===== config.mk =====
export PLATFORM = asap7
export DESIGN_NAME = tik_countdown
export DESIGN_NICKNAME = d
export VERILOG_FILES = /design/src/rtl/tik_countdown.sv
export SDC_FILE = /design/constraint.sdc
export NUM_CORES = 1
export LEC_CHECK = 0
export BUFFER_PORTS_ARGS = -buffer_cell BUFx2_ASAP7_75t_R
export CORE_MARGIN = 1.5
export CORE_UTILIZATION = 35
export CORNER = BC
export DETAILED_ROUTE_END_ITERATION = 8
export PLACE_DENSITY = 0.66
export SLEW_MARGIN = 25
export SYNTH_ARGS = -nofsm -noshare
export SYNTH_HDL_FRONTEND = slang
export SYNTH_SLANG_ARGS = --single-unit

===== constraint.sdc =====
# times in ps, capacitances in fF
create_clock -name clk -period 200 [get_ports clk]
set_clock_uncertainty 5 [all_clocks]
set_input_delay 10 -clock clk [delete_from_list [all_inputs] [get_ports clk]]
set_output_delay 10 -clock clk [all_outputs]
set_load 2 [all_outputs]

===== src/rtl/tik_countdown.sv =====
// Tick-driven countdown stage with load/edit/pause control and borrow/done outputs.
// Optional periodic mode: define TIK_COUNTDOWN_AUTO_RELOAD_EN to reload on expiry.
module tik_countdown #(
  parameter int MAX_COUNT = 100,
  parameter int WIDTH     = $clog2(MAX_COUNT),
  parameter int INIT_VAL  = 0
) (
  input  logic             clk,
  input  logic             rst_n,
  input  logic             clr,
  input  logic             load,
  input  logic [WIDTH-1:0] load_val,
  input  logic             start,
  input  logic             pause,
  input  logic             up,
  input  logic             dn,
  input  logic             i_tik,
  input  logic             i_zero_hi,
  output logic [WIDTH-1:0] o_time,
  output logic             o_zero,
  output logic             o_borrow,
  output logic             o_done,
  output logic             o_busy
);

  typedef enum logic [1:0] {
    IDLE  = 2'd0,
    RUN   = 2'd1,
    PAUSE = 2'd2,
    DONE  = 2'd3
  } state_e;

  localparam logic [WIDTH-1:0] MAX_M1  = WIDTH'(MAX_COUNT - 1);
  localparam logic [WIDTH:0]   MAX_EXT = (WIDTH+1)'(MAX_COUNT);
  localparam logic [WIDTH-1:0] INIT_V  = WIDTH'(INIT_VAL);

  state_e           state_q, state_d;
  logic [WIDTH-1:0] count_q, count_d;
  logic             borrow_q, borrow_d;
  logic             done_q, done_d;
  logic [WIDTH-1:0] load_sat;
  logic             edit;

`ifdef TIK_COUNTDOWN_AUTO_RELOAD_EN
  logic [WIDTH-1:0] reload_q, reload_d;
`endif

  assign load_sat = ({1'b0, load_val} >= MAX_EXT) ? MAX_M1 : load_val;
  assign edit     = load | dn | up;

  // Combinational so a chain of stages resolves "everything above me is zero" in one cycle.
  assign o_zero   = (count_q == '0) & i_zero_hi;
  assign o_time   = count_q;
  assign o_borrow = borrow_q;
  assign o_done   = done_q;
  assign o_busy   = (state_q == RUN);

  always_comb begin
    // NOTE: every signal written here gets a default first, so no path can infer a latch.
    state_d  = state_q;
    count_d  = count_q;
    borrow_d = 1'b0;
    done_d   = 1'b0;
`ifdef TIK_COUNTDOWN_AUTO_RELOAD_EN
    reload_d = reload_q;
`endif

    if (clr) begin
      state_d = IDLE;
      count_d = INIT_V;
`ifdef TIK_COUNTDOWN_AUTO_RELOAD_EN
      reload_d = INIT_V;
`endif
    end else if (state_q == RUN) begin
      // A tick arriving with pause is deliberately dropped.
      if (pause) begin
        state_d = PAUSE;
      end else if (i_tik) begin
        if (count_q != '0) begin
          count_d = count_q - 1'b1;
        end else if (!i_zero_hi) begin
          count_d  = MAX_M1;
          borrow_d = 1'b1;
        end else begin
          done_d = 1'b1;
`ifdef TIK_COUNTDOWN_AUTO_RELOAD_EN
          count_d = reload_q;
`else
          state_d = DONE;
`endif
        end
      end
    end else begin
      if (load) begin
        count_d = load_sat;
`ifdef TIK_COUNTDOWN_AUTO_RELOAD_EN
        reload_d = load_sat;
`endif
      end else if (dn) begin
        count_d = (count_q == '0) ? MAX_M1 : count_q - 1'b1;
      end else if (up) begin
        count_d = (count_q == MAX_M1) ? '0 : count_q + 1'b1;
      end else if (start && !o_zero) begin
        state_d = RUN;
      end
      if (edit && state_q == DONE) state_d = IDLE;
    end
  end

  // NOTE: sequential state uses non-blocking assignments only, so all flops update together.
  always_ff @(posedge clk or negedge rst_n) begin
    if (!rst_n) begin
      state_q  <= IDLE;
      count_q  <= INIT_V;
      borrow_q <= 1'b0;
      done_q   <= 1'b0;
    end else begin
      state_q  <= state_d;
      count_q  <= count_d;
      borrow_q <= borrow_d;
      done_q   <= done_d;
    end
  end

`ifdef TIK_COUNTDOWN_AUTO_RELOAD_EN
  always_ff @(posedge clk or negedge rst_n) begin
    if (!rst_n) reload_q <= INIT_V;
    else        reload_q <= reload_d;
  end
`endif

endmodule


==> run summary, run 1 <==
Die ar.: 98.5 sq um
Yosys reg bits: 11
Seq/Total Area, Yosys: 24.8%
CTS tree: done
Post-DRT Antenna Nets: 0
Net Sw Frac: 42.9%
Fmax: 5.08 GHz
Clock power share: 10.7%
Share of cells above drive strength 1: 47.3%
Max FO, Critical Path: 6
CTS root buffer: BUFx2
Logic gate share of total power: 70.5%
CP max stage cell: DFFASRHQNx1
Int Power: 0.456 mW
CP Class: register to register
Setup tns final: 0 ps
Tightest hold margin: 1.93 ps
Inst Count DP: 223
CP Data Required Time: 223 ps
Die height: 9.93 um
Via count: 1543
Synthesized area: 16.8 sq um
IR drop worst, VDD: 0.00532 V
Vias per std cell: 6.48
Yosys warns: 1
Global placement routability congestion: 0.491
Final worst slack: 3.17 ps
Final Hold Fails: 0
Yosys cell types: 39
Number of global-route vias before repair: 1380
CTS clk-pin slew, worst paths: 16 ps
Syn Area/Cell: 0.128 sq um
I/O Pins: 28
First DRT Iteration DRCs: 26
Largest stage delay on the critical path: 56 ps
Number of port buffers: 27
Finished Layout Cells: 238
Aggregate routed wire length: 416 um
Area contributors post-synth: DFFASRHQNx1, AO21x1, XNOR2x2, INVx1, OA211x2
Post-DP HPWL: 342 um
Synth area leader: DFFASRHQNx1
Antenna diodes: 0
Asr flop ratio synth: 100%
Count leader, synth: INVx1
Die width: 9.93 um
H-Tree Level Count: 1
Slew Limit Fails: 0
# rows: 25
Final setup viols: 0
Final net count: 206
CTS Sinks: 11
Period utilization: 98.4%
Filler cell count: 251
Post-Place Worst Slack: 6.05 ps
Pin count of the biggest net entering global routing: 12
WL/cell: 1.75 um
First-pass GRT wire length: 666 um
Layout area overhead: 32.5%
Core ar.: 46.7 sq um
Nature of the critical path endpoint: register
Worst-skew pair later-pin latency: 31 ps
Psw: 0.343 mW
Sequential share of power: 18.9%
CP cell instances: OR5x1 -> OA221x2 -> OR3x1 -> OA211x2 -> OA22x2
Cells after synthesis: 131
HP Class: primary input to register
Clock Path Buffers: 2
DRC: 0
MaxCap Viol Count: 0
Worst EP arrival: 220 ps
Area share of the leading cell type in the synthesized netlist: 24.8%
RSZ-0062 raised after global routing: no
Leak Pwr: 12.2 nW
Post-layout min period: 197 ps
Multi-input gate area: 10.8 sq um
Synth Flop Type: DFFASRHQNx1
Seq. cell area: 4.17 sq um
Status: completed
Pre-Repair DR Iteration Count: 3
CTS buffer count: 3
Pwr Density: 35900 nW/um^2
Worst slew pin tran: 45.2 ps
Tot GR Track Use: 5.24%
Initial Util: 36.0%
Worst rel slew slack: 85.9%
Total congestion overflow: 0
Most instantiated cells after synthesis: INVx1, AO21x1, DFFASRHQNx1
Critical path launch point type: register
-- sequential cells by signal, summed over array words and instances, names as in the netlist --
signal and flops:
o_borrow 1, o_done 1, o_time 7, state_q 2
-- stage by stage --
stage	instance area [sq um]	util [%]	total power, mW
final	22.2	47.7	0.799
after global routing	22.2	47.7	0.826
after CTS	22.0	47.1	0.784
after detailed placement	20.9	44.9	0.695
after global placement	20.9	44.9	0.689
after floorplan	17.2	-	0.595
-- cells by family (layout without fill, tap and decap cells) --
logic type / Yosys count / count (layout) / share of synthesized area, %
AOI/OAI and AO/OA: 46 / 46 / 33.0
and+or+nand+nor: 39 / 39 / 24.7
buffers and inverters: 27 / 74 / 10.5
DFF: 11 / 11 / 24.8
xor gates and xnor gates: 7 / 7 / 6.68
other: 1 / 11 / 0.260
-- final timing paths --
path / depth (start not counted) / from / end / slack [ps]
max in group asynchronous: 4 / rst_n / o_time[1] / 170
worst min register to register: 2 / state_q[1] / state_q[1] / 57
min in group asynchronous: 4 / rst_n / o_time[5] / 8
worst min-delay path: 3 / clr / o_time[0] / 2
worst max-delay path: 5 / o_time[3] / o_time[6] / 3
worst max register to register: 5 / o_time[3] / o_time[6] / 3
-- area by class of cell --
cell class / count / share of cell area [%]
Sequential cell: 11 / 18.7
Inverter: 19 / 3.80
Multi-Input combinational cell: 92 / 48.7
Timing Repair Buffer: 51 / 18.0
Tap cell: 50 / 6.55
Tie cell: 11 / 2.16
Clock buffer: 4 / 2.03
-- placed cells by master, fill, tap and decap left out, drive strengths merged, types with 3 or more instances in the layout --
master     instances
AND2               3
DFFASRHQN         11
AOI21              3
AND3               6
NOR2               3
OR3                8
BUF               55
TIEHI             11
NAND2              5
OA22               4
XNOR2              6
AO22               3
INV               19
OA211              6
AO21              12
OA21               5
AND4               4
-- worst max-delay path, delay by kind of cell (launching register included) --
kind,cells,cell delay [ps]
AND/OR/NAND/NOR,2,61
flip-flops,1,56
AO/OA/AOI/OAI,3,72
-- per-layer routing --
| metal | wire length (um) | up-vias | global-route usage, % |
|---|---|---|---|
| M1 | - | 582 | - |
| M2 | 146 | 828 | 11.4 |
| M3 | 208 | 116 | 10.5 |
| M4 | 44 | 17 | 1.40 |
| M5 | 17 | 0 | 1.96 |
| M6 | 0 | 0 | 0 |
| M7 | 0 | - | 0 |
-- repair_timing --
item | CTS | global route
setup buffers | 0 | 3
setup endpoints to repair | 0 | 2
gates resized for setup | 0 | 1
hold buffers | 8 | 0
endpoints found under the hold margin | 13 | 0
-- power by group through the flow --
| stage | Clock [mW] | Combinational [mW] | Sequential [mW] |
|---|---|---|---|
| floorplan | 0 | 0.460 | 0.135 |
| global placement | 0 | 0.534 | 0.155 |
| detailed placement | 0 | 0.539 | 0.157 |
| CTS | 0.0855 | 0.543 | 0.155 |
| global route | 0.0882 | 0.585 | 0.153 |
| finish | 0.0852 | 0.563 | 0.151 |
Power figures use the tool's default switching activity.
==> inputs of run 2 (changes only) <==
clock period = 174 ps   (was 200 ps; I/O delays follow)
==> run 2 against run 1 <==
Compared with the run above: the flow now finishes with violations (setup timing); worst hold slack lost 0.72 ps; core utilization rose by 5.9 points; die area did not move; final area is 12% higher; critical endpoint unchanged; largest cell class unchanged; largest power group unchanged.
==> run summary, run 2 (synthesized netlist as in run 1, its figures left out) <==
Reg2reg end: o_time[6]
First DRT Iteration DRCs: 65
Worst rel slew slack: 87.0%
CTS Sinks: 11
IR drop worst, VDD: 0.00661 V
CP cell instances: BUFx3 -> AND5x2 -> BUFx6f -> AND3x4 -> OA211x2 -> OAI22x1 -> OA22x2
Number of port buffers: 27
Post-DP HPWL: 348 um
Most frequent cells in the layout: BUFx2, BUFx3, INVx1, AO21x1
Inst Count DP: 235
Antenna diodes: 0
Worst r2r src: o_time[1]
Worst EP arrival: 210 ps
Die width: 9.93 um
WL M3: 236 um
Share of cells above drive strength 1: 56.9%
Worst-skew pair later-pin latency: 30 ps
CP Class: register to register
Max FO, Critical Path: 4
Number of global-route vias before repair: 1561
I/O Pins: 28
Wire length on M2: 157 um
WL/cell: 1.74 um
Post-DRT Antenna Nets: 0
Net Sw Frac: 41.5%
Psw: 0.448 mW
# rows: 25
Fmax: 5.07 GHz
Status: finished, violations left
Initial Util: 36.0%
Via count: 1624
Final Hold Fails: 0
Vias per std cell: 6.22
WL M4: 44 um
FF-to-FF setup slack: -23 ps
Final worst slack: -23.1 ps
Sequential share of power: 16.0%
Period utilization: 113%
Layout area overhead: 48.9%
Total congestion overflow: 0
HP Class: primary input to register
Slew Limit Fails: 0
Clock power share: 6.0%
Post-layout min period: 197 ps
Largest stage delay on the critical path: 49 ps
Most common cell after layout, fill and taps aside: BUFx2
Tot GR Track Use: 5.62%
H-Tree Level Count: 1
CTS tree: done
Worst Setup EP: o_time[6]
Leak Pwr: 14.9 nW
Worst slew pin tran: 41.5 ps
Reg2Reg Depth: 7
Global placement routability congestion: 0.505
CTS buffer count: 3
Clock Path Buffers: 2
Final setup viols: 11
CTS clk-pin slew, worst paths: 16 ps
Failing checks: setup timing
Critical path launch point type: register
Int Power: 0.631 mW
CP Data Required Time: 187 ps
Setup tns final: -210 ps
Finished Layout Cells: 261
Seq. cell area: 4.17 sq um
First-pass GRT wire length: 722 um
Pre-Repair DR Iteration Count: 3
Core ar.: 46.7 sq um
Nature of the critical path endpoint: register
Logic gate share of total power: 78.0%
Multi-input gate area: 11.5 sq um
Setup crit start: o_time[1]
Pwr Density: 43100 nW/um^2
Filler cell count: 243
RSZ-0062 raised after global routing: yes
Die ar.: 98.5 sq um
Aggregate routed wire length: 454 um
CTS root buffer: BUFx2
Final net count: 229
Die height: 9.93 um
Pin count of the biggest net entering global routing: 12
CP max stage cell: DFFASRHQNx1
MaxCap Viol Count: 0
Largest register FFs: 7
DRC: 0
==> run 2: how the worst min path moves through the flow <==
stage                from        end  slack (ps)  depth (start not counted)
CTS                   clr  o_time[0]           1                          3
floorplan           rst_n   o_borrow         -13                          0
global route          clr  o_time[0]           3                          3
detailed placement  rst_n  o_time[4]           7                          1
global placement    rst_n  o_time[4]           8                          1
finish                clr  o_time[0]           1                          3
==> run 2: timing repair <==
action                                  4_1_cts  5_1_grt
pin swaps                                    11        4
resized for setup                             6        9
hold endpoints to repair                     13        0
hold buffers                                  7        0
endpoints found under the setup margin       13       13
setup buffers                                13        2
==> run 2: worst max-delay path: cells and delay by family, from the launching register on <==
kind            cells  cell delay, ps
simple gates        2              42
buf+inv             2              36
flops               1              49
compound gates      3              52
==> run 2: power groups by stage <==
stage	Sequential (mW)	Combinational [mW]	Clock [mW]
finish	0.173	0.841	0.0648
global route	0.174	0.872	0.0670
CTS	0.171	0.800	0.0645
detailed placement	0.179	0.679	0
global placement	0.177	0.672	0
floorplan	0.156	0.538	0
==> run 2: area by class of cell <==
| type | count | share of cell area, % |
|---|---|---|
| multi-input cells | 92 | 45.8 |
| flip-flops and latches | 11 | 16.7 |
| inverters | 19 | 3.44 |
| well taps | 50 | 5.83 |
| tie cells | 11 | 1.92 |
| clock buffers | 4 | 1.17 |
| repair buffers | 74 | 25.1 |
==> run 2: per-stage QoR <==
| stage | power (mW) | util, % | cell area, sq um | worst slack (ps) | hold slack [ps] |
|---|---|---|---|---|---|
| global placement | 0.849 | 47.1 | 22.0 | -21.2 | 8.21 |
| finish | 1.08 | 53.6 | 25.0 | -23.1 | 1.20 |
| detailed placement | 0.858 | 47.1 | 22.0 | -22.4 | 7.43 |
| floorplan | 0.694 | - | 17.4 | -26.0 | -13.2 |
| CTS | 1.04 | 52.3 | 24.4 | -22.2 | 1.10 |
| global route | 1.11 | 53.6 | 25.0 | -26.8 | 2.82 |
==> run 2: routing by layer <==
metal,part of all wire (%),track usage [%]
M4,9.7,1.36
M2,35,11.8
M6,0,0
M3,52,12.0
M7,0,0
M5,3.5,1.87
==> inputs of run 3 (changes only) <==
ABC_AREA = 1   (was unset)
ABC_CLOCK_PERIOD_IN_PS = 174   (was unset)
BUFFER_PORTS_ARGS = -buffer_cell BUFx4_ASAP7_75t_R   (was -buffer_cell BUFx2_ASAP7_75t_R)
PLACE_DENSITY = 0.65   (was 0.66)
==> run 3 against run 2 <==
Compared with the run above: the flow still finishes with violations (setup timing); sequential power down 3%; setup slack improved by 13 ps; clock-buffer cell count stayed put; critical path depth grew 1; clock power rose by 0.8%; routed wire length shrank 8.4%; flip-flop and latch count unchanged; final cell count rose by 13%; first-iteration DRC count shrank 82%; via count shrank 3.0%; critical path type unchanged.
==> run summary, run 3 <==
Status: finished, violations left
Post-DP HPWL: 361 um
Fmax: 5.43 GHz
CTS Sinks: 11
First DRT Iteration DRCs: 12
Inst Count DP: 275
Post-Place Worst Slack: -5.36 ps
Asr flop ratio synth: 100%
Worst-skew pair later-pin latency: 30 ps
CP cell instances: NAND2x2 -> NOR2x2 -> NAND3x2 -> OAI21x1 -> AOI21x1 -> BUFx6f -> NOR2x2 -> AOI21x1
CP bufs+invs: 1
Syn Area/Cell: 0.113 sq um
Worst slew pin tran: 53.4 ps
CTS root buffer: BUFx2
WL M3: 194 um
Failing checks: setup timing
Area contributors post-synth: DFFASRHQNx1, NOR2x1, OAI21x1, AOI21x1, NAND2x1
Slew Limit Fails: 0
Pwr Density: 43400 nW/um^2
MaxCap Viol Count: 0
Number of global-route vias before repair: 1542
Nature of the critical path endpoint: register
Initial Util: 36.6%
Top Layer Used: M5
Count leader, synth: INVx1
Global placement routability congestion: 0.502
Most instantiated cells after synthesis: INVx1, NOR2x1, NAND2x1, OAI21x1, AO21x1
Finished Layout Cells: 294
Most frequent cells in the layout: BUFx3, INVx1, BUFx4, NOR2x1, OAI21x1
CP delay by family, top: simple AND/OR/NAND/NOR gates
Critical path launch point type: register
Synth Flop Type: DFFASRHQNx1
CTS tree: done
Synth area leader: DFFASRHQNx1
Wire length on M2: 177 um
FF-to-FF setup slack: -10 ps
Yosys cell types: 25
Tot GR Track Use: 5.07%
Area share of the leading cell type in the synthesized netlist: 22.3%
Total power: 1.21 mW
Core ar.: 51.2 sq um
Post-DRT Antenna Nets: 0
Post-placement cell area: 25.3 sq um
H-Tree Level Count: 1
Number of port buffers: 27
Clock power share: 5.4%
Aggregate routed wire length: 416 um
Int Power: 0.647 mW
Clock Path Buffers: 2
HP Class: primary input to register
Final net count: 260
CP max stage cell: DFFASRHQNx1
# rows: 26
Largest register FFs: 7
CP Class: register to register
Largest stage delay on the critical path: 50 ps
Post-layout min period: 184 ps
I/O Pins: 28
First-pass GRT wire length: 711 um
Final worst slack: -10.1 ps
Synthesized area: 18.7 sq um
Cells after synthesis: 166
Pre-Repair DR Iteration Count: 2
Final setup viols: 9
CTS buffer count: 3
Layout area overhead: 48.9%
Share of cells above drive strength 1: 45.0%
Total congestion overflow: 0
Seq/Total Area, Yosys: 22.3%
Die ar.: 106 sq um
Leak Pwr: 16.7 nW
Vias per std cell: 5.36
Die height: 10.3 um
WL M4: 24 um
IR drop worst, VDD: 0.00704 V
Design area: 27.9 sq um
Logic gate share of total power: 80.8%
DRC: 0
Filler cell count: 307
Net Sw Frac: 46.5%
Sequential share of power: 13.8%
Period utilization: 106%
Worst EP arrival: 197 ps
Final Hold Fails: 0
Yosys warns: 1
Most common cell after layout, fill and taps aside: BUFx3
Worst rel slew slack: 83.3%
RSZ-0062 raised after global routing: yes
Yosys reg bits: 11
CTS clk-pin slew, worst paths: 17 ps
WL/cell: 1.41 um
Max FO, Critical Path: 7
Psw: 0.562 mW
Pin count of the biggest net entering global routing: 12
Final Util: 54.4%
Via count: 1575
Die width: 10.3 um
CP Data Required Time: 187 ps
Antenna diodes: 0
[run 3: changes by cell type after synthesis, sizes merged, moves of 8 or more]
cell and change:
OAI21 +14, NAND2 +14, OR3 -8, INV +12
NOR2 +24, AOI21 +9
[run 3: area by class of cell]
type,instances,area (sq um),area share [%]
Sequential cell,11,4.17,15.0
Tap cell,52,1.52,5.44
Clock buffer,4,0.292,1.05
Inverter,31,1.46,5.23
Timing Repair Buffer,65,6.44,23.1
Multi-Input combinational cell,120,13.5,48.5
Tie cell,11,0.481,1.73
[run 3: cell families (layout without fill, tap and decap cells)]
logic type	after synthesis	count (layout)	share of synthesized area, %
buffers and inverters	34	100	9.12
AND/OR/NAND/NOR	66	66	36.2
AO/OA/AOI/OAI	50	50	28.7
flip-flops	11	11	22.3
other	1	11	0.234
XOR/XNOR	4	4	3.43
[run 3: final timing paths]
check / from / to / depth (start not counted)
max: o_time[2] / o_time[2] / 8
max in group asynchronous: rst_n / state_q[0] / 3
min in group asynchronous: rst_n / o_time[6] / 3
max reg2reg: o_time[2] / o_time[2] / 8
min reg2reg: state_q[1] / state_q[1] / 2
min: i_tik / o_borrow / 3
[run 3: worst min-delay path: stages]
cell and delay [ps]:
BUFx2 10, BUFx4 18, AND4x1 12
[run 3: per-stage QoR]
step                hold WS, ps  TNS [ps]
floorplan                 -13.2      -172
global placement           12.9     -12.1
detailed placement         13.2     -15.3
CTS                        1.12     -50.3
global route              0.540      -111
finish                    0.936     -71.3
[run 3: timing repair]
action | 4_1_cts | 5_1_grt
setup buffers | 7 | 6
hold endpoints to repair | 12 | 0
setup endpoints to repair | 10 | 11
gates resized for setup | 14 | 7
hold buffers | 3 | 0
pin swaps | 13 | 10
[run 3: per-layer routing]
metal	track usage, %	vias to the layer above
M3	9.80	61
M5	2.31	0
M4	1.08	18
M6	0	0
M1	-	666
M2	11.4	830
M7	0	-
[run 3: power by group through the flow]
stage / clock [mW] / sequential, mW / combinational [mW]
CTS: 0.0653 / 0.168 / 0.925
floorplan: 0 / 0.180 / 0.557
global placement: 0 / 0.170 / 0.824
detailed placement: 0 / 0.171 / 0.825
global route: 0.0688 / 0.170 / 1.02
finish: 0.0653 / 0.167 / 0.977
